Note: the PDK is modified. The flow below ran on IHP SG13G2 with a modified .lib file, in which the cells' delays, pin capacitances and power were randomly rescaled. The results are therefore not those of the original IHP SG13G2. The other PDK files (.lef, .gds, wire RC) are unchanged.

`src/rtl/lane_dispatch_pkg.sv`:
```
// -----------------------------------------------------------------------------
// lane_dispatch_pkg
// Shared definitions for the lane dispatcher: instruction field positions,
// register-index width, the history entry record and the hazard compare
// helpers used by every lane scoreboard.
// -----------------------------------------------------------------------------
package lane_dispatch_pkg;

    localparam int REG_W         = 5;
    localparam int DST_LSB       = 0;
    localparam int SRCA_LSB      = 5;
    localparam int SRCB_LSB      = 11;
    localparam int OVR_LANE_BIT  = 27;  // forced target lane (0/1)
    localparam int OVR_FORCE_BIT = 28;  // 1 = forced dispatch

    typedef logic [REG_W-1:0] reg_idx_t;

    typedef struct packed {
        reg_idx_t dst;
        reg_idx_t src_a;
        reg_idx_t src_b;
    } entry_t;

    // Register 0 is hard-wired and never creates a dependency.
    function automatic logic reg_match(input reg_idx_t a, input reg_idx_t b);
        return (a != '0) && (a == b);
    endfunction

    // WAW/WAR: new dst against any register of the old entry.
    // RAW: new sources against the old dst. Source-source pairs are harmless.
    function automatic logic entry_conflict(input entry_t new_e, input entry_t old_e);
        return reg_match(new_e.dst,   old_e.dst)   ||
               reg_match(new_e.dst,   old_e.src_a) ||
               reg_match(new_e.dst,   old_e.src_b) ||
               reg_match(new_e.src_a, old_e.dst)   ||
               reg_match(new_e.src_b, old_e.dst);
    endfunction

endpackage

```
`src/rtl/lane_scoreboard.sv`:
```
// -----------------------------------------------------------------------------
// lane_scoreboard
// In-flight history of one lane: FIFO-ordered entries (index 0 = oldest),
// occupancy counter and the hazard compare of a candidate entry against
// every valid entry.
// Ports:
//   clk, resetn  clock, asynchronous active-low reset
//   i_entry      candidate entry (compared now, stored on i_push)
//   i_push       append i_entry to the history
//   i_retire     drop the oldest entry (ignored when empty)
//   o_collide    candidate conflicts with a valid entry
//   o_full       history holds HIST_DEPTH entries
// -----------------------------------------------------------------------------
module lane_scoreboard
    import lane_dispatch_pkg::*;
#(
    parameter int HIST_DEPTH = 4
) (
    input  logic   clk,
    input  logic   resetn,
    input  entry_t i_entry,
    input  logic   i_push,
    input  logic   i_retire,
    output logic   o_collide,
    output logic   o_full
);

    localparam int CW = $clog2(HIST_DEPTH + 1);

    entry_t                r_hist [HIST_DEPTH];
    logic [CW-1:0]         r_count;
    logic                  w_pop;
    logic [CW-1:0]         w_wr_idx;
    logic [HIST_DEPTH-1:0] w_valid;

    assign w_pop    = i_retire && (r_count != '0);
    // A pop shifts everything down one slot, so the append slot moves too.
    assign w_wr_idx = w_pop ? r_count - 1'b1 : r_count;
    assign o_full   = (r_count == CW'(HIST_DEPTH));

    always_comb begin
        // NOTE: every always_comb output gets a default first so no path leaves it unassigned (no latch).
        o_collide = 1'b0;
        w_valid   = '0;
        for (int k = 0; k < HIST_DEPTH; k++) begin
            w_valid[k] = (CW'(k) < r_count);
            if (w_valid[k] && entry_conflict(i_entry, r_hist[k])) begin
                o_collide = 1'b1;
            end
        end
    end

    always_ff @(posedge clk or negedge resetn) begin
        // NOTE: sequential state uses non-blocking assignments so all flops update from pre-edge values.
        if (!resetn) begin
            r_count <= '0;
        end else if (i_push && !w_pop) begin
            r_count <= r_count + 1'b1;
        end else if (!i_push && w_pop) begin
            r_count <= r_count - 1'b1;
        end
    end

    // NOTE: entry storage is not reset; validity comes only from r_count, which is.
    always_ff @(posedge clk) begin
        if (w_pop) begin
            for (int k = 0; k < HIST_DEPTH - 1; k++) begin
                r_hist[k] <= r_hist[k+1];
            end
        end
        if (i_push) begin
            for (int k = 0; k < HIST_DEPTH; k++) begin
                if (w_wr_idx == CW'(k)) begin
                    r_hist[k] <= i_entry;
                end
            end
        end
    end

endmodule

```
`src/rtl/lane_dispatcher.sv`:
```
// -----------------------------------------------------------------------------
// lane_dispatcher
// Steers an upstream instruction stream into NUM_LANES instruction FIFOs,
// keeping register-dependent instructions on the same lane. Independent
// instructions are spread round-robin; override bits can force lane 0/1.
// Ports:
//   clk, resetn      clock, asynchronous active-low reset
//   in_valid/instr   upstream instruction
//   in_ready         instruction accepted this cycle (combinational)
//   lane_ready       per-lane FIFO not full
//   lane_retire      per-lane pulse: oldest in-flight instruction completed
//   out_valid        registered one-hot-or-zero push enable per lane
//   out_instr        registered copy of the dispatched instruction
//   collision_stall  registered: last cycle refused a multi-lane collision
// -----------------------------------------------------------------------------
module lane_dispatcher
    import lane_dispatch_pkg::*;
#(
    parameter int NUM_LANES  = 2,
    parameter int HIST_DEPTH = 4,
    parameter int IW         = 32
) (
    input  logic                 clk,
    input  logic                 resetn,
    input  logic                 in_valid,
    output logic                 in_ready,
    input  logic [IW-1:0]        instr,
    input  logic [NUM_LANES-1:0] lane_ready,
    input  logic [NUM_LANES-1:0] lane_retire,
    output logic [NUM_LANES-1:0] out_valid,
    output logic [IW-1:0]        out_instr,
    output logic                 collision_stall
);

    localparam int LW = (NUM_LANES > 1) ? $clog2(NUM_LANES) : 1;

    entry_t                  w_entry;
    logic                    w_forced;
    logic [NUM_LANES-1:0]    w_collide;
    logic [NUM_LANES-1:0]    w_full;
    logic [NUM_LANES-1:0]    w_elig;
    logic [2*NUM_LANES-1:0]  w_rot;
    logic                    w_any_coll;
    logic                    w_multi_coll;
    logic [LW-1:0]           w_coll_lane;
    logic                    w_rr_found;
    logic [LW-1:0]           w_rr_lane;
    logic                    w_has_target;
    logic [LW-1:0]           w_target;
    logic                    w_accept;
    logic                    w_advance;
    logic                    w_refuse_multi;
    logic [NUM_LANES-1:0]    w_push;
    int                      w_sum;
    logic                    w_unused;

    logic [LW-1:0]           r_rr_ptr;
    logic [NUM_LANES-1:0]    r_out_valid;
    logic [IW-1:0]           r_out_instr;
    logic                    r_collision_stall;

    assign w_entry.dst   = instr[DST_LSB  +: REG_W];
    assign w_entry.src_a = instr[SRCA_LSB +: REG_W];
    assign w_entry.src_b = instr[SRCB_LSB +: REG_W];
    assign w_forced      = instr[OVR_FORCE_BIT];
    assign w_unused      = ^{instr[IW-1:OVR_FORCE_BIT+1], instr[OVR_LANE_BIT-1:SRCB_LSB+REG_W],
                             instr[SRCA_LSB+REG_W]};

    for (genvar g = 0; g < NUM_LANES; g++) begin : g_lane
        lane_scoreboard #(.HIST_DEPTH(HIST_DEPTH)) u_scoreboard (
            .clk       (clk),
            .resetn    (resetn),
            .i_entry   (w_entry),
            .i_push    (w_push[g]),
            .i_retire  (lane_retire[g]),
            .o_collide (w_collide[g]),
            .o_full    (w_full[g])
        );
    end

    always_comb begin
        w_any_coll     = 1'b0;
        w_multi_coll   = 1'b0;
        w_coll_lane    = '0;
        w_rr_found     = 1'b0;
        w_rr_lane      = '0;
        w_sum          = 0;
        w_has_target   = 1'b0;
        w_target       = '0;
        w_push         = '0;

        for (int i = 0; i < NUM_LANES; i++) begin
            if (w_collide[i]) begin
                if (w_any_coll) w_multi_coll = 1'b1;
                w_any_coll  = 1'b1;
                w_coll_lane = LW'(i);
            end
        end

        // Rotate eligibility so bit 0 is the pointer lane; the lowest set bit
        // is the first eligible lane at or after the pointer.
        w_elig = lane_ready & ~w_full;
        w_rot  = {w_elig, w_elig} >> r_rr_ptr;
        for (int j = NUM_LANES - 1; j >= 0; j--) begin
            if (w_rot[j]) begin
                w_rr_found = 1'b1;
                w_sum      = int'(r_rr_ptr) + j;
                if (w_sum >= NUM_LANES) w_sum = w_sum - NUM_LANES;
                w_rr_lane  = LW'(w_sum);
            end
        end

        if (w_forced) begin
            w_has_target = 1'b1;
            w_target     = LW'(instr[OVR_LANE_BIT]);
        end else if (!w_any_coll) begin
            w_has_target = w_rr_found;
            w_target     = w_rr_lane;
        end else if (!w_multi_coll) begin
            w_has_target = 1'b1;
            w_target     = w_coll_lane;
        end

        w_accept       = resetn && in_valid && w_has_target &&
                         lane_ready[w_target] && !w_full[w_target];
        w_advance      = w_accept && !w_forced && !w_any_coll;
        w_refuse_multi = resetn && in_valid && !w_forced && w_multi_coll;

        for (int i = 0; i < NUM_LANES; i++) begin
            w_push[i] = w_accept && (w_target == LW'(i));
        end
    end

    always_ff @(posedge clk or negedge resetn) begin
        if (!resetn) begin
            r_rr_ptr          <= '0;
            r_out_valid       <= '0;
            r_out_instr       <= '0;
            r_collision_stall <= 1'b0;
        end else begin
            r_out_valid       <= w_push;
            r_collision_stall <= w_refuse_multi;
            if (w_accept) r_out_instr <= instr;
            if (w_advance) begin
                r_rr_ptr <= (w_target == LW'(NUM_LANES - 1)) ? '0 : w_target + 1'b1;
            end
        end
    end

    assign in_ready        = w_accept;
    assign out_valid       = r_out_valid;
    assign out_instr       = r_out_instr;
    assign collision_stall = r_collision_stall;

endmodule

```
`config.mk`:
```
export PLATFORM = ihp-sg13g2
export DESIGN_NAME = lane_dispatcher
export DESIGN_NICKNAME = d
export VERILOG_FILES = /design/src/rtl/lane_dispatch_pkg.sv /design/src/rtl/lane_scoreboard.sv /design/src/rtl/lane_dispatcher.sv
export SDC_FILE = /design/constraint.sdc
export NUM_CORES = 1
export LEC_CHECK = 0
export BUFFER_PORTS_ARGS = -buffer_cell sg13g2_buf_2
export CORE_ASPECT_RATIO = 1.25
export CORE_MARGIN = 30
export CORE_UTILIZATION = 37
export DETAILED_ROUTE_END_ITERATION = 7
export LIB_FILES = /design/modified/sg13g2_stdcell_typ_1p20V_25C.lib
export SLEW_MARGIN = 20
export SYNTH_ARGS = -nofsm -noshare
export SYNTH_HDL_FRONTEND = slang
export SYNTH_SLANG_ARGS = --single-unit
```
`constraint.sdc`:
```
create_clock -name clk -period 3.3 [get_ports clk]
set_input_delay 0.165 -clock clk [delete_from_list [all_inputs] [get_ports clk]]
set_output_delay 0.165 -clock clk [all_outputs]
set_load 0.02 [all_outputs]
```
`ihp-sg13g2_excerpts/config.mk`:
```
# Some lines of ihp-sg13g2/config.mk
# A value set with ?= is a default, which the design's own settings replace.
export DONT_USE_CELLS += \
sg13g2_lgcp_1 \
sg13g2_sighold \
sg13g2_slgcp_1 \
sg13g2_dfrbp_2
export MIN_ROUTING_LAYER    ?= Metal2
export MAX_ROUTING_LAYER    ?= Metal5
```
`ihp-sg13g2_excerpts/tech.lef`:
```
# Some lines of ihp-sg13g2/lef/sg13g2_tech.lef
LAYER Metal2
  TYPE ROUTING ;
  DIRECTION VERTICAL ;
  PITCH 0.48 ;
  WIDTH 0.20 ;
END Metal2
LAYER Metal3
  TYPE ROUTING ;
  DIRECTION HORIZONTAL ;
  PITCH 0.42 ;
  WIDTH 0.20 ;
END Metal3
LAYER Metal4
  TYPE ROUTING ;
  DIRECTION VERTICAL ;
  PITCH 0.48 ;
  WIDTH 0.20 ;
END Metal4
LAYER Metal5
  TYPE ROUTING ;
  DIRECTION HORIZONTAL ;
  PITCH 0.42 ;
  WIDTH 0.20 ;
END Metal5
# Some lines of ihp-sg13g2/lef/sg13g2_stdcell.lef
SITE CoreSite
  CLASS CORE ;
  SIZE 0.48 BY 3.78 ;
END CoreSite
```
`ihp-sg13g2_excerpts/setRC.tcl`:
```
# Some lines of ihp-sg13g2/setRC.tcl
# Resistance in kohm and capacitance in pF, per um of wire. Final timing uses extracted values instead.
set_layer_rc -layer Metal2 -resistance 2.53519E-03 -capacitance 1.69121E-04
set_layer_rc -layer Metal3 -resistance 1.54329E-03 -capacitance 1.82832E-04
set_layer_rc -layer Metal4 -resistance 6.31424E-04 -capacitance 1.66454E-04
set_layer_rc -layer Metal5 -resistance 6.84051E-04 -capacitance 8.57431E-05
set_wire_rc -signal -resistance 2.07259E-03 -capacitance 1.73072E-04
set_wire_rc -clock -resistance 2.48603E-03 -capacitance 1.44812E-04
```
`ihp-sg13g2_excerpts/modified/cells.lib`:
```
/* Modified .lib (not the original IHP SG13G2 values) */
/* An excerpt, not the whole library; the values are the modified ones that the flow read. It holds,
   for a selection of cell families, the type with the most instances after synthesis of the first
   run. Some cells of the worst setup path after synthesis of the first run are included. Some of
   that path's arcs have their delay table, with only the index points near the path's slews and
   loads. Where several tables fit an arc's edges, the slowest sets its delay; tables that set no
   delay on this path are left out. Further tables are examples, with their first few index points
   only. Everything else is left out. */
/* /design/modified/sg13g2_stdcell_typ_1p20V_25C.lib (modified) */
library (sg13g2_stdcell_typ_1p20V_25C) {
  delay_model : table_lookup;
  capacitive_load_unit (1,pf);
  leakage_power_unit : "1pW";
  time_unit : "1ns";
  voltage_unit : "1V";
  nom_voltage : 1.2;
  power_lut_template (POWER_7x7ds1) {
    variable_1 : input_transition_time;
    variable_2 : total_output_net_capacitance;
  }
  lu_table_template (TIMING_DELAY_7x7ds1) {
    variable_1 : input_net_transition;
    variable_2 : total_output_net_capacitance;
  }
  power_lut_template (passive_POWER_7x1ds1) {
    variable_1 : input_transition_time;
  }
  cell (sg13g2_a221oi_1) {
    area : 14.5152;
    pin (Y) {
      direction : "output";
      function : "!((A1*A2)+(B1*B2)+C1)";
      max_capacitance : 0.3;
      timing () {
        related_pin : "A2";
        timing_sense : negative_unate;
        timing_type : combinational;
        when : "(A1 * B1 * !B2 * !C1)";
        cell_rise (TIMING_DELAY_7x7ds1) {
          index_1 ("0.0186, 0.0966, 0.174");
          index_2 ("0.001, 0.0234, 0.039");
          values ( \
            "0.186235, 0.499698, 0.715149", \
            "0.233754, 0.549191, 0.764967", \
            "0.266037, 0.585959, 0.802078" \
          );
        }
      }
    }
    pin (A1) {
      direction : "input";
      capacitance : 0.0025809;
      rise_capacitance : 0.00255889;
      fall_capacitance : 0.00260291;
    }
    pin (A2) {
      direction : "input";
      capacitance : 0.00261215;
      rise_capacitance : 0.00265416;
      fall_capacitance : 0.00257015;
    }
    pin (B1) {
      direction : "input";
      capacitance : 0.00254434;
      rise_capacitance : 0.0025371;
      fall_capacitance : 0.00255158;
    }
    pin (B2) {
      direction : "input";
      capacitance : 0.00262791;
      rise_capacitance : 0.00268417;
      fall_capacitance : 0.00257167;
    }
    pin (C1) {
      direction : "input";
      capacitance : 0.00248463;
      rise_capacitance : 0.00255203;
      fall_capacitance : 0.00241723;
    }
  }
  cell (sg13g2_a22oi_1) {
    area : 10.8486;
    cell_leakage_power : 115.258;
    pin (Y) {
      direction : "output";
      function : "!((A1*A2)+(B1*B2))";
      max_capacitance : 0.3;
    }
    pin (A1) {
      direction : "input";
      capacitance : 0.00270014;
      rise_capacitance : 0.0026801;
      fall_capacitance : 0.00272019;
    }
    pin (A2) {
      direction : "input";
      capacitance : 0.00269325;
      rise_capacitance : 0.00273794;
      fall_capacitance : 0.00264857;
    }
    pin (B1) {
      direction : "input";
      capacitance : 0.00264295;
      rise_capacitance : 0.00276229;
      fall_capacitance : 0.00252361;
    }
    pin (B2) {
      direction : "input";
      capacitance : 0.00262339;
      rise_capacitance : 0.00267855;
      fall_capacitance : 0.00256824;
    }
  }
  cell (sg13g2_and2_1) {
    area : 9.072;
    cell_leakage_power : 199.535;
    pin (X) {
      direction : "output";
      function : "(A*B)";
      max_capacitance : 0.3;
      timing () {
        related_pin : "A";
        timing_sense : positive_unate;
        timing_type : combinational;
        cell_rise (TIMING_DELAY_7x7ds1) {
          index_1 ("0.0186, 0.0966, 0.174");
          index_2 ("0.001, 0.0234");
          values ( \
            "0.101435, 0.206675", \
            "0.150685, 0.257415", \
            "0.183005, 0.290998" \
          );
        }
      }
    }
    pin (A) {
      direction : "input";
      capacitance : 0.00282224;
      rise_capacitance : 0.00282425;
      fall_capacitance : 0.00282022;
    }
    pin (B) {
      direction : "input";
      capacitance : 0.00281509;
      rise_capacitance : 0.00287434;
      fall_capacitance : 0.00275584;
    }
  }
  cell (sg13g2_buf_1) {
    area : 7.2576;
    cell_leakage_power : 164.372;
    pin (X) {
      direction : "output";
      function : "A";
      max_capacitance : 0.3;
    }
    pin (A) {
      direction : "input";
      capacitance : 0.00176544;
      rise_capacitance : 0.00178833;
      fall_capacitance : 0.00174256;
    }
  }
  cell (sg13g2_buf_2) {
    area : 9.072;
    pin (X) {
      direction : "output";
      function : "A";
      max_capacitance : 0.6;
      timing () {
        related_pin : "A";
        timing_sense : positive_unate;
        timing_type : combinational;
        cell_rise (TIMING_DELAY_7x7ds1) {
          index_1 ("0.0186, 0.0966, 0.174, 0.3294");
          index_2 ("0.001, 0.0468, 0.078, 0.1296");
          values ( \
            "0.105969, 0.238522, 0.321238, 0.457225", \
            "0.176731, 0.311326, 0.393952, 0.529844", \
            "0.222515, 0.359911, 0.442663, 0.578724", \
            "0.288777, 0.434165, 0.515569, 0.650839" \
          );
        }
      }
    }
    pin (A) {
      direction : "input";
      capacitance : 0.00204302;
      rise_capacitance : 0.00207714;
      fall_capacitance : 0.00200891;
    }
  }
  cell (sg13g2_dfrbpq_1) {
    area : 48.9888;
    cell_leakage_power : 495.201;
    pin (Q) {
      direction : "output";
      function : "IQ";
      max_capacitance : 0.3;
      timing () {
        related_pin : "CLK";
        timing_sense : non_unate;
        timing_type : rising_edge;
        cell_rise (TIMING_DELAY_7x7ds1) {
          index_1 ("0.0186, 0.0966");
          index_2 ("0.001, 0.0234, 0.039");
          values ( \
            "0.175069, 0.248143, 0.296657", \
            "0.217149, 0.290866, 0.33951" \
          );
        }
      }
    }
    pin (CLK) {
      direction : "input";
      capacitance : 0.00326822;
      rise_capacitance : 0.00350383;
      fall_capacitance : 0.00299334;
      internal_power () {
        rise_power (passive_POWER_7x1ds1) {
          index_1 ("0.0186, 0.0966");
          values ( \
            "0.0121515, 0.0117266" \
          );
        }
      }
    }
    pin (D) {
      direction : "input";
      capacitance : 0.00167515;
      rise_capacitance : 0.00166325;
      fall_capacitance : 0.00168707;
    }
    pin (RESET_B) {
      direction : "input";
      capacitance : 0.00600226;
      rise_capacitance : 0.00601398;
      fall_capacitance : 0.00599249;
    }
    ff (IQ,IQN) {
      clear : "RESET_B'";
      clocked_on : "CLK";
      next_state : "D";
    }
  }
  cell (sg13g2_inv_1) {
    area : 5.4432;
    cell_leakage_power : 51.6626;
    pin (Y) {
      direction : "output";
      function : "!(A)";
      max_capacitance : 0.3;
      timing () {
        related_pin : "A";
        timing_sense : negative_unate;
        timing_type : combinational;
        cell_rise (TIMING_DELAY_7x7ds1) {
          index_1 ("0.0186, 0.0966, 0.174");
          index_2 ("0.001, 0.0234");
          values ( \
            "0.03496, 0.144325", \
            "0.0677168, 0.216544", \
            "0.0840808, 0.273751" \
          );
        }
      }
    }
    pin (A) {
      direction : "input";
      capacitance : 0.00229396;
      rise_capacitance : 0.00233536;
      fall_capacitance : 0.00225257;
    }
  }
  cell (sg13g2_mux2_1) {
    area : 18.144;
    cell_leakage_power : 347.338;
    pin (X) {
      direction : "output";
      function : "(!S*A0)+(S*A1)";
      max_capacitance : 0.3;
      timing () {
        related_pin : "S";
        timing_sense : negative_unate;
        timing_type : combinational;
        when : "(A0 * !A1)";
        cell_fall (TIMING_DELAY_7x7ds1) {
          index_1 ("0.0966, 0.174, 0.3294");
          index_2 ("0.001, 0.0234");
          values ( \
            "0.297546, 0.411735", \
            "0.33435, 0.448335", \
            "0.387143, 0.50129" \
          );
        }
      }
      internal_power () {
        related_pin : "S";
        rise_power (POWER_7x7ds1) {
          index_1 ("0.0186, 0.0966, 0.174");
          index_2 ("0.001, 0.0234");
          values ( \
            "0.00825986, 0.00860621", \
            "0.00817674, 0.00850552", \
            "0.00814835, 0.0084127" \
          );
        }
      }
    }
    pin (A0) {
      direction : "input";
      capacitance : 0.0025303;
      rise_capacitance : 0.00256894;
      fall_capacitance : 0.00249165;
    }
    pin (A1) {
      direction : "input";
      capacitance : 0.002625;
      rise_capacitance : 0.00266348;
      fall_capacitance : 0.00258651;
    }
    pin (S) {
      direction : "input";
      capacitance : 0.00459578;
      rise_capacitance : 0.0046379;
      fall_capacitance : 0.00455367;
    }
  }
  cell (sg13g2_nand2_1) {
    area : 7.2576;
    cell_leakage_power : 66.6214;
    pin (Y) {
      direction : "output";
      function : "!(A*B)";
      max_capacitance : 0.3;
      timing () {
        related_pin : "B";
        timing_sense : negative_unate;
        timing_type : combinational;
        cell_fall (TIMING_DELAY_7x7ds1) {
          index_1 ("0.0186, 0.0966");
          index_2 ("0.001, 0.0234");
          values ( \
            "0.0683688, 0.249941", \
            "0.116404, 0.321867" \
          );
        }
      }
    }
    pin (A) {
      direction : "input";
      capacitance : 0.00251076;
      rise_capacitance : 0.00254705;
      fall_capacitance : 0.00247447;
    }
    pin (B) {
      direction : "input";
      capacitance : 0.00259096;
      rise_capacitance : 0.00269355;
      fall_capacitance : 0.00248837;
    }
  }
  cell (sg13g2_nor3_1) {
    area : 9.072;
    cell_leakage_power : 123.609;
    pin (Y) {
      direction : "output";
      function : "!(A+B+C)";
      max_capacitance : 0.3;
      timing () {
        related_pin : "B";
        timing_sense : negative_unate;
        timing_type : combinational;
        cell_fall (TIMING_DELAY_7x7ds1) {
          index_1 ("0.0186, 0.0966, 0.174");
          index_2 ("0.001, 0.0234");
          values ( \
            "0.0538996, 0.151317", \
            "0.109395, 0.243128", \
            "0.14063, 0.312649" \
          );
        }
      }
    }
    pin (A) {
      direction : "input";
      capacitance : 0.0027701;
      rise_capacitance : 0.00273252;
      fall_capacitance : 0.00280767;
    }
    pin (B) {
      direction : "input";
      capacitance : 0.00278048;
      rise_capacitance : 0.00277164;
      fall_capacitance : 0.00278933;
    }
    pin (C) {
      direction : "input";
      capacitance : 0.00266686;
      rise_capacitance : 0.00273809;
      fall_capacitance : 0.00259563;
    }
  }
  cell (sg13g2_o21ai_1) {
    area : 9.072;
    cell_leakage_power : 155.767;
    pin (Y) {
      direction : "output";
      function : "!((A1+A2)*B1)";
      max_capacitance : 0.3;
      timing () {
        related_pin : "B1";
        timing_sense : negative_unate;
        timing_type : combinational;
        when : "(!A1 * A2)";
        cell_fall (TIMING_DELAY_7x7ds1) {
          index_1 ("0.0186, 0.0966");
          index_2 ("0.001, 0.0234");
          values ( \
            "0.0387763, 0.159285", \
            "0.0651747, 0.209429" \
          );
        }
      }
    }
    pin (A1) {
      direction : "input";
      capacitance : 0.00357384;
      rise_capacitance : 0.00367203;
      fall_capacitance : 0.00347566;
    }
    pin (A2) {
      direction : "input";
      capacitance : 0.00354104;
      rise_capacitance : 0.00373919;
      fall_capacitance : 0.00334288;
    }
    pin (B1) {
      direction : "input";
      capacitance : 0.00340221;
      rise_capacitance : 0.0034976;
      fall_capacitance : 0.00330682;
    }
  }
  cell (sg13g2_or2_1) {
    area : 9.072;
    cell_leakage_power : 82.7244;
    pin (X) {
      direction : "output";
      function : "(A+B)";
      max_capacitance : 0.3;
      timing () {
        related_pin : "A";
        timing_sense : positive_unate;
        timing_type : combinational;
        cell_rise (TIMING_DELAY_7x7ds1) {
          index_1 ("0.0186, 0.0966, 0.174");
          index_2 ("0.001, 0.0234");
          values ( \
            "0.111042, 0.241012", \
            "0.184255, 0.315255", \
            "0.231469, 0.364182" \
          );
        }
      }
    }
    pin (A) {
      direction : "input";
      capacitance : 0.00246875;
      rise_capacitance : 0.0024593;
      fall_capacitance : 0.00247819;
    }
    pin (B) {
      direction : "input";
      capacitance : 0.00229712;
      rise_capacitance : 0.00234896;
      fall_capacitance : 0.00224527;
    }
  }
  cell (sg13g2_tiehi) {
    area : 7.2576;
    cell_leakage_power : 40.0656;
    pin (L_HI) {
      direction : "output";
      function : "1";
    }
  }
  cell (sg13g2_xor2_1) {
    area : 14.5152;
    cell_leakage_power : 227.325;
    pin (X) {
      direction : "output";
      function : "(A^B)";
      max_capacitance : 0.3;
      timing () {
        related_pin : "A";
        timing_sense : positive_unate;
        timing_type : combinational;
        when : "!B";
        cell_rise (TIMING_DELAY_7x7ds1) {
          index_1 ("0.174, 0.3294, 0.6408");
          index_2 ("0.001, 0.0234, 0.039");
          values ( \
            "0.239165, 0.476332, 0.638321", \
            "0.304898, 0.540761, 0.702333", \
            "0.398842, 0.637772, 0.798958" \
          );
        }
      }
      internal_power () {
        related_pin : "B";
        rise_power (POWER_7x7ds1) {
          index_1 ("0.0186, 0.0966, 0.174");
          index_2 ("0.001, 0.0234");
          values ( \
            "0.00823792, 0.00775252", \
            "0.00743004, 0.00736568", \
            "0.0072496, 0.00727415" \
          );
        }
      }
    }
    pin (A) {
      direction : "input";
      capacitance : 0.00626234;
      rise_capacitance : 0.00633688;
      fall_capacitance : 0.0061878;
    }
    pin (B) {
      direction : "input";
      capacitance : 0.00559781;
      rise_capacitance : 0.00568628;
      fall_capacitance : 0.00550935;
    }
  }
}
```
(results with the modified .lib)
# The excerpt's cells in the synthesized netlist of the first run
[synth_cell_usage]
columns = ["cell_type", "n", "area_um2"]
rows = [
  ["mux2_1", 239, 4336.4],
  ["xor2_1", 172, 2496.6],
  ["dfrbpq_1", 162, 7936.2],
  ["buf_1", 66, 479.0],
  ["nor3_1", 45, 408.2],
  ["nand2_1", 26, 188.7],
  ["buf_2", 22, 199.6],
  ["a22oi_1", 18, 195.3],
  ["o21ai_1", 15, 136.1],
  ["inv_1", 15, 81.6],
  ["a221oi_1", 10, 145.2],
  ["and2_1", 9, 81.6],
  ["or2_1", 4, 36.3],
  ["tiehi", 1, 7.3],
  ["other types (19)", 178, 2235.3],
  ["all cells", 982, 18963.4],
]

# Slew, load and delay along the worst setup path after synthesis of the first run
# No wires, ideal clock.
[synth_path_start]
kind = "input to register"
port_arrival_ns = 0.1650
[synth_arcs]
columns = ["cell_type", "arc", "edge_in_out", "in_slew_ns", "output_load_pF", "cell_delay_ns", "out_arrival_ns"]
rows = [
  ["buf_4", "A -> X", "rise -> rise", 0.0000, 0.0406, 0.1760, 0.3410],
  ["buf_2", "A -> X", "rise -> rise", 0.1061, 0.0593, 0.3503, 0.6913],
  ["xor2_1", "A -> X", "rise -> rise", 0.2451, 0.0028, 0.2880, 0.9792],
  ["nor3_1", "B -> Y", "rise -> fall", 0.1303, 0.0026, 0.1335, 1.1127],
  ["a22oi_1", "B2 -> Y", "fall -> rise", 0.0827, 0.0024, 0.1258, 1.2386],
  ["a21o_1", "A1 -> X", "rise -> rise", 0.1080, 0.0054, 0.2108, 1.4493],
  ["nand2_1", "B -> Y", "rise -> fall", 0.0616, 0.0026, 0.1085, 1.5578],
  ["a221oi_1", "B2 -> Y", "fall -> rise", 0.0977, 0.0030, 0.2428, 1.8006],
  ["buf_4", "A -> X", "rise -> rise", 0.1738, 0.0217, 0.3019, 2.1025],
  ["o21ai_1", "B1 -> Y", "rise -> fall", 0.0861, 0.0026, 0.0715, 2.1740],
  ["a221oi_1", "A2 -> Y", "fall -> rise", 0.0513, 0.0021, 0.2212, 2.3953],
  ["buf_2", "A -> X", "rise -> rise", 0.1630, 0.0262, 0.2914, 2.6867],
  ["buf_4", "A -> X", "rise -> rise", 0.1284, 0.0464, 0.3077, 2.9944],
  ["mux2_1", "S -> X", "rise -> fall", 0.1238, 0.0017, 0.3140, 3.3084],
]
[synth_path_end]
arrival_time_ns = 3.3084
t_required_ns = 3.1496
slack_ns = -0.1588

(results with the modified .lib)
==> results of run 1 <==
## placed cells by master (no fill, tap or decap), types with 12 or more instances in the layout
cell type | Yosys | layout
dfrbpq_1 | 162 | 151
xor2_1 | 172 | 172
nand3_1 | 15 | 15
buf_16 | 2 | 30
tiehi | 1 | 120
buf_2 | 22 | 127
xnor2_1 | 26 | 26
nor2_1 | 37 | 36
nor3_1 | 45 | 34
o21ai_1 | 15 | 15
mux2_1 | 239 | 239
buf_1 | 66 | 201
inv_1 | 15 | 14
dlygate4sd3_1 | 0 | 22
buf_8 | 13 | 68
a21o_1 | 13 | 12
a22oi_1 | 18 | 18
nand2_1 | 26 | 22
## final cells by class
| cell class | instances | area [um^2] | area share, % |
|---|---|---|---|
| clock buffers | 51 | 1530 | 6.21 |
| flip-flops and latches | 162 | 7960 | 32.2 |
| repair buffers | 405 | 4520 | 18.3 |
| multi-input cells | 681 | 9700 | 39.3 |
| tie cells | 120 | 871 | 3.53 |
| inverters | 15 | 94.3 | 0.382 |
## power groups by stage
stage               clock network, uW  logic (uW)  registers, uW
floorplan                           0        1710           4210
CTS                              2310        2390           4270
detailed placement                  0        2280           4320
global placement                    0        2240           4310
global route                     2410        2700           4340
finish                           2300        2500           4280
## routing by layer
| metal | share of wire (%) | GRT usage (%) |
|---|---|---|
| Metal3 | 41 | 9.69 |
| Metal2 | 57 | 17.1 |
| Metal4 | 2.4 | 0 |
| Metal5 | 0 | 0 |
## worst register-to-register path, stage delays in order, from the launching register on
cell	delay [ns]
dfrbpq_2	0.26
xor2_1	0.21
nor3_2	0.25
nand3_1	0.35
and4_1	0.28
o21ai_1	0.19
a221oi_1	0.23
buf_1	0.23
a221oi_1	0.33
buf_8	0.30
buf_1	0.18
buf_8	0.18
buf_16	0.17
buf_16	0.18
mux2_1	0.28
## through the flow
stage                     total power, uW  instances  worst slack [ns]  hold slack [ns]
after detailed placement             6600       1346             -1.15            0.371
final                                9080       1434            -0.590           0.0861
after global placement               6540       1346             -1.02            0.367
after CTS                            8970       1431            -0.559           0.0133
after floorplan                      5920       1101           -0.0252            0.274
after global routing                 9450       1434            -0.803           0.0958
## cells by family after synthesis
group           count (synthesis)  synth area share (%)
other cells                     1                0.0383
flops                         162                  41.8
simple gates                  175                  8.39
buf+inv                       138                  7.64
compound gates                 69                  4.06
mux                           239                  22.9
xor+xnor                      198                  15.2
## Yosys cell counts, drive strengths merged, types with 5 or more instances
cell type / instances
nand4: 8
nor2b: 5
mux2: 239
a21o: 14
inv: 15
and2: 9
and3: 5
buf: 123
xor2: 172
a21oi: 12
nor3: 45
o21ai: 15
a221oi: 10
nor2: 38
xnor2: 26
a22oi: 18
nand3: 15
nor4: 10
nand2: 26
dfrbpq: 162
## registers in the layout, summed over array words and instances, names as in the netlist
signal and flops:
r_rr_ptr 1, collision_stall 1, out_valid 2, g_lane.u_scoreboard.r_count 6, g_lane.u_scoreboard.r_hist 120, out_instr 32
## repair_timing
| item | CTS | global route |
|---|---|---|
| endpoints found under the hold margin | 25 | 0 |
| endpoints found under the setup margin | 157 | 162 |
| gates resized for setup | 57 | 90 |
| setup buffers | 15 | 8 |
| hold buffers | 22 | 0 |
| pin swaps | 16 | 32 |
## path summary, 6_finish.rpt
path | to | cells past startpoint
min | g_lane[1].u_scoreboard.r_count[2] | 5
min reg2reg | out_instr[15] | 2
max | in_ready | 15
max in group asynchronous | out_instr[5] | 6
min in group asynchronous | out_valid[0] | 2
max reg2reg | out_instr[9] | 14
==> reports/results.ini, run 1 <==
[outcome]
status = finished, violations left
violations = fanout limit, setup timing

[placement]
port_buffers = 74
finalWeightedCongestion = 0.518
placed_area_um2 = 21400
hpwlAfterDp_um = 31400

[power]
p_leak_uw = 1.45
power_per_cell_area_nw_per_um2 = 368
p_int_uw = 7020
combPwrFrac_pct = 27.5
ir_drop_mv = 7.08
switchingPower_uw = 2060
p_seq_share_pct = 47.1
swShare_pct = 22.7
power_frac_clock_pct = 25.3

[worst_setup_path]
crit_buf_inv = 8
worst_path_largest_cell_delay_ns = 0.42
regToRegSetupSlack_ns = -0.48
start_kind = input port
crit_type = input port to output port
path_delay_family = buffers and inverters
cpMaxStageDelayCell = buf_4
critical_path.cell_chain = buf_2 > buf_4 > buf_1 > xor2_1 > nor3_1 > a22oi_1 > a21o_1 > nand2_1 > a221oi_1 > buf_1 > a221oi_1 > buf_8 > buf_16 > inv_8 > buf_16
endpoint_kind = output port
worstPathRequired_ns = 3.13
regToRegStartpoint = g_lane[0].u_scoreboard.r_hist[0][14]
path_max_fanout = 7
crit_start = instr[4]
cp.arrival_ns = 3.73

[yosys]
synth.ff_latch_count = 162
yosys_warnings = 1
synth_top_area_share_pct = 41.8
synthTopCellsByArea = dfrbpq_1, mux2_1, xor2_1
post_synth.cell_area_avg_um2 = 19.3
ys_seq_area_share_pct = 41.8
yosys.area.top_type = dfrbpq_1
netlist_area_um2 = 19000
synthFlopType = dfrbpq_1
synth_cells = 982
ys_types = 33

[detailed_routing]
drc = 0
routed-wl-metal4_um = 978
drt-metal2-wl_um = 23300
via_per_inst = 5.63
dr_wl_metal3_um = 16600
vias = 8074
drt-initial-drc-count = 415
wl_per_cell_um = 28.5
wl_um = 40900
drtAntennaViolNets = 0
firstDrtPassIters = 4

[grt]
grt_max_degree = 17
grt_pass1_vias = 8406
antenna_found_initial = 0
grt_pass1_wl_um = 61000
gr-total-overflow = 0
grt_usage_pct = 6.50

[timing]
hold_viol = 0
finalClockSkew_ns = 0.0182
setup_slack_ns = -0.590
relSlewSlack_pct = 78.9
finalSetupViolations = 158
max_slew.worst_pin.slew_ns = 0.530
fmax_mhz = 257
setup_tns_ns = -43.23
rsz0062_at_grt = yes
post-route-min-period_ns = 3.89
fin_crit_sh_pct = 118
finalMaxSlewViolations = 0
fanout_violations = 1

[cells_and_area]
design_area_um2 = 24700
antennaDiodeCount = 0
fin_nets = 1473
post-route-util_pct = 48.9
synthToLayoutAreaGrowth_pct = 30.1
drive_above_1_share_pct = 18.9
fillCellCount = 2820

[clock_tree]
clkSinkCount = 162
clock_latency_ns = 0.74
clock_path_buffers = 3
cts_max_level = 5
cts_buffers = 49
path_clk_slew_ns = 0.06
cts-root-buf = buf_8
cts_tree = done

[floorplan]
core_area_um2 = 50400
die_h_um = 313
tap-cell-count = 0
rows = 66
pin_count = 75
start_util_pct = 37.6
die_w_um = 262
die_area_um2 = 82200

[min_path]
hold_class = input port to flip-flop
hold_start = lane_ready[1]

[job]
maxCapViolations = 0

Note: power is estimated with default switching activity, not from simulation.
==> run 2, diff against run 1 <==
ABC_AREA = 1   (was default)
(results with the modified .lib)
==> reports/results.ini, run 2 <==
[outcome]
status = finished, violations left  ; unchanged
violations = fanout limit, setup timing  ; unchanged

[worst_setup_path]
worst_path_largest_cell_delay_ns = 0.33  ; was 0.42 ns
critPathMostFrequentCell = o21ai_1
endpoint_kind = flip-flop  ; was output port
reg2regPathDepth = 21  ; was 14
path_max_fanout = 5  ; was 7
critical_path.cell_chain = xnor2_1 > nand2_1 > nor2_1 > nand2_1 > o21ai_1 > o21ai_1 > a21oi_2 > nor2_2 > nand2_2 > nor2b_1 > o21ai_1 > buf_1 > nor2_2 > o21ai_1 > nor2_2 > buf_2 > nand4_1 > buf_2 > nand2_2 > buf_8 > o21ai_1  ; was buf_2 > buf_4 > buf_1 > xor2_1 > nor3_1 > a22oi_1 > a21o_1 > nand2_1 > a221oi_1 > buf_1 > a221oi_1 > buf_8 > buf_16 > inv_8 > buf_16
r2r_end = g_lane[0].u_scoreboard.r_hist[2][4]  ; was out_instr[9]
start_kind = flip-flop  ; was input port
regToRegSetupSlack_ns = -1.19  ; was -0.48 ns
worstPathRequired_ns = 3.89  ; was 3.13 ns
cpMaxStageDelayCell = buf_2  ; was buf_4
crit_type = flip-flop to flip-flop  ; was input port to output port
regToRegStartpoint = g_lane[1].u_scoreboard.r_hist[2][9]  ; was g_lane[0].u_scoreboard.r_hist[0][14]
cp.arrival_ns = 5.08  ; was 3.73 ns

[cells_and_area]
final_cells = 2003  ; was 1,434
design_area_um2 = 27600  ; was 24,700 um^2
fin_nets = 2042  ; was 1,473
antennaDiodeCount = 0  ; unchanged
drive_above_1_share_pct = 24.1  ; was 18.9%
multi_input_area_um2 = 10100  ; was 9700 um^2
final_common_cell = buf_1  ; was mux2_1
synthToLayoutAreaGrowth_pct = 38.5  ; was 30.1%
regMostFlops = g_lane.u_scoreboard.r_hist  ; unchanged
final_cell_mix = buf_1, o21ai_1, dfrbpq_1  ; was mux2_1, buf_1, xor2_1
fillCellCount = 2965  ; was 2,820
largest_reg_flops = 120  ; unchanged
regArea_um2 = 7950  ; was 7960 um^2

[yosys]
ys_seq_area_share_pct = 39.8  ; was 41.8%
post_synth.cell_area_avg_um2 = 14.2  ; was 19.3 um^2
yosys.area.top_type = dfrbpq_1  ; unchanged
synthFlopType = dfrbpq_1  ; unchanged
netlist_area_um2 = 19900  ; was 19,000 um^2
synth_common_cells = o21ai_1, nand2_1, dfrbpq_1  ; was mux2_1, xor2_1, dfrbpq_1
synthTopCellsByArea = dfrbpq_1, o21ai_1, xnor2_1  ; was dfrbpq_1, mux2_1, xor2_1
ys_types = 32  ; was 33
yosys_warnings = 1  ; unchanged
synth_top_area_share_pct = 39.8  ; was 41.8%
synth.ff_latch_count = 162  ; unchanged
yosysMostFrequentCell = o21ai_1  ; was mux2_1
synth_cells = 1407  ; was 982

[timing]
relSlewSlack_pct = 72.4  ; was 78.9%
finalSetupViolations = 162  ; was 158
hold_viol = 0  ; unchanged
post-route-min-period_ns = 4.49  ; was 3.89 ns
finalMaxSlewViolations = 0  ; unchanged
max_slew.worst_pin.slew_ns = 0.692  ; was 0.530 ns
holdWs_ns = 0.154  ; was 0.0861 ns
fin_crit_sh_pct = 136  ; was 118%
fanout_violations = 1  ; unchanged
fmax_mhz = 223  ; was 257 MHz
finalClockSkew_ns = 0.0172  ; was 0.0182 ns
rsz0062_at_grt = yes  ; unchanged
setup_slack_ns = -1.19  ; was -0.590 ns

[floorplan]
core_area_um2 = 53300  ; was 50,400 um^2
die_w_um = 268  ; was 262 um
tap-cell-count = 0  ; unchanged
die_h_um = 320  ; was 313 um
die_area_um2 = 85500  ; was 82,200 um^2
rows = 68  ; was 66
start_util_pct = 37.4  ; was 37.6%
pin_count = 75  ; unchanged

[clock_tree]
clkSinkCount = 162  ; unchanged
path_clk_slew_ns = 0.06  ; about the same
clock_latency_ns = 0.75  ; was 0.74 ns
cts_max_level = 5  ; unchanged
clock_path_buffers = 3  ; unchanged
cts_tree = done  ; unchanged
cts-root-buf = buf_8  ; unchanged
cts_buffers = 49  ; unchanged

[power]
combPwrFrac_pct = 33.0  ; was 27.5%
switchingPower_uw = 2790  ; was 2060 uW
p_int_uw = 7320  ; was 7020 uW
p_seq_share_pct = 44.1  ; was 47.1%
power_uw = 10100  ; was 9080 uW
p_leak_uw = 1.48  ; was 1.45 uW
swShare_pct = 27.6  ; was 22.7%
power_frac_clock_pct = 22.9  ; was 25.3%
ir_drop_mv = 5.73  ; was 7.08 mV
power_per_cell_area_nw_per_um2 = 366  ; was 368 nW/um^2

[detailed_routing]
vias = 11685  ; was 8,074
via_per_inst = 5.83  ; was 5.63
firstDrtPassIters = 5  ; was 4
drt-initial-drc-count = 794  ; was 415
wl_per_cell_um = 27.8  ; was 28.5 um
drtAntennaViolNets = 0  ; unchanged
wl_um = 55600  ; was 40,900 um
drc = 0  ; unchanged

[placement]
finalWeightedCongestion = 0.504  ; was 0.518
dp.cells = 1882  ; was 1,346
port_buffers = 74  ; unchanged
hpwlAfterDp_um = 41100  ; was 31,400 um
placed_area_um2 = 23000  ; was 21,400 um^2

[grt]
grt_usage_pct = 8.37  ; was 6.50%
grt_pass1_vias = 10982  ; was 8,406
grt_pass1_wl_um = 81600  ; was 61,000 um
gr-total-overflow = 0  ; unchanged
antenna_found_initial = 0  ; unchanged
grt_max_degree = 17  ; unchanged

[min_path]
hold_end = g_lane[1].u_scoreboard.r_hist[3][12]  ; was g_lane[1].u_scoreboard.r_count[2]
holdPathStages = 4  ; was 5
hold_start = instr[2]  ; was lane_ready[1]
hold_class = input port to flip-flop  ; unchanged

[job]
maxCapViolations = 0  ; unchanged

## run 2: cell types whose count changed in the layout (fill, tap and decap cells not counted), moves of 26 or more
cell and change:
nor2_1 +54, nand2_1 +73, nand3_1 +37, mux2_1 -224
o21ai_1 +215, nand2_2 +111, xnor2_1 +85, buf_1 +128
inv_1 +86, nor2_2 +28, nor3_1 -26, xor2_1 -118
nand2b_1 +33, a21oi_1 +46
## run 2: metrics by stage
step	TNS, ns	setup slack (ns)	utilization [%]
detailed placement	-265.06	-2.01	43.2
global placement	-242.58	-1.81	43.2
CTS	-123.63	-0.971	50.8
finish	-154.31	-1.19	51.8
floorplan	-37.92	-0.473	-
global route	-203.73	-1.51	51.8
## run 2: what timing repair did
item	in CTS	in global routing
hold endpoints to repair	22	0
gates resized for setup	245	88
setup buffers	59	19
pin swaps	43	54
setup endpoints to repair	161	163
hold buffers	19	0
## run 2: kinds of logic (layout without fill, tap and decap cells)
logic type      after synthesis  count (layout)  share of synthesized area [%]
mux                          15              15                           1.36
flops                       162             162                           39.8
other cells                   1             120                         0.0364
buf+inv                     266             743                           12.6
xor+xnor                    165             165                           12.0
simple gates                470             470                           19.1
compound gates              328             328                           15.1
## run 2: worst max-delay path by stage
| stage | cells after the start | endpoint | from |
|---|---|---|---|
| floorplan | 22 | g_lane[0].u_scoreboard.r_hist[2][11] | instr[13] |
| CTS | 19 | g_lane[1].u_scoreboard.r_hist[2][8] | g_lane[0].u_scoreboard.r_hist[0][5] |
| global route | 20 | g_lane[1].u_scoreboard.r_hist[3][1] | g_lane[1].u_scoreboard.r_hist[3][3] |
| detailed placement | 21 | g_lane[1].u_scoreboard.r_hist[1][6] | instr[1] |
| global placement | 22 | g_lane[1].u_scoreboard.r_hist[1][4] | instr[1] |
| finish | 21 | g_lane[0].u_scoreboard.r_hist[2][4] | g_lane[1].u_scoreboard.r_hist[2][9] |
## run 2: power groups by stage
stage	combinational, uW	sequential [uW]	clock [uW]
floorplan	1810	4410	0
global placement	2700	4470	0
detailed placement	2770	4480	0
CTS	3180	4440	2310
global route	3640	4520	2410
finish	3340	4460	2310
## run 2: metal layers
| layer | GRT usage [%] | wire (um) |
|---|---|---|
| Metal2 | 23.5 | 30700 |
| Metal4 | 0.531 | 4520 |
| Metal3 | 10.9 | 20300 |
| Metal5 | 0 | 72 |
## run 2: layout make-up
type	instances	area share, %
tie	120	3.15
sequential	162	28.8
clock buffer	51	5.55
multi-input combinational	978	36.6
timing repair buffer	574	23.3
inverter	118	2.62
## run 2: worst max-delay path: cells and delay by family, from the launching register on
| family | cells | cell delay, ns |
|---|---|---|
| AOI/OAI and AO/OA | 6 | 0.96 |
| buffers and inverters | 4 | 1.09 |
| xor gates and xnor gates | 1 | 0.23 |
| and+or+nand+nor | 10 | 1.86 |
| DFF | 1 | 0.22 |
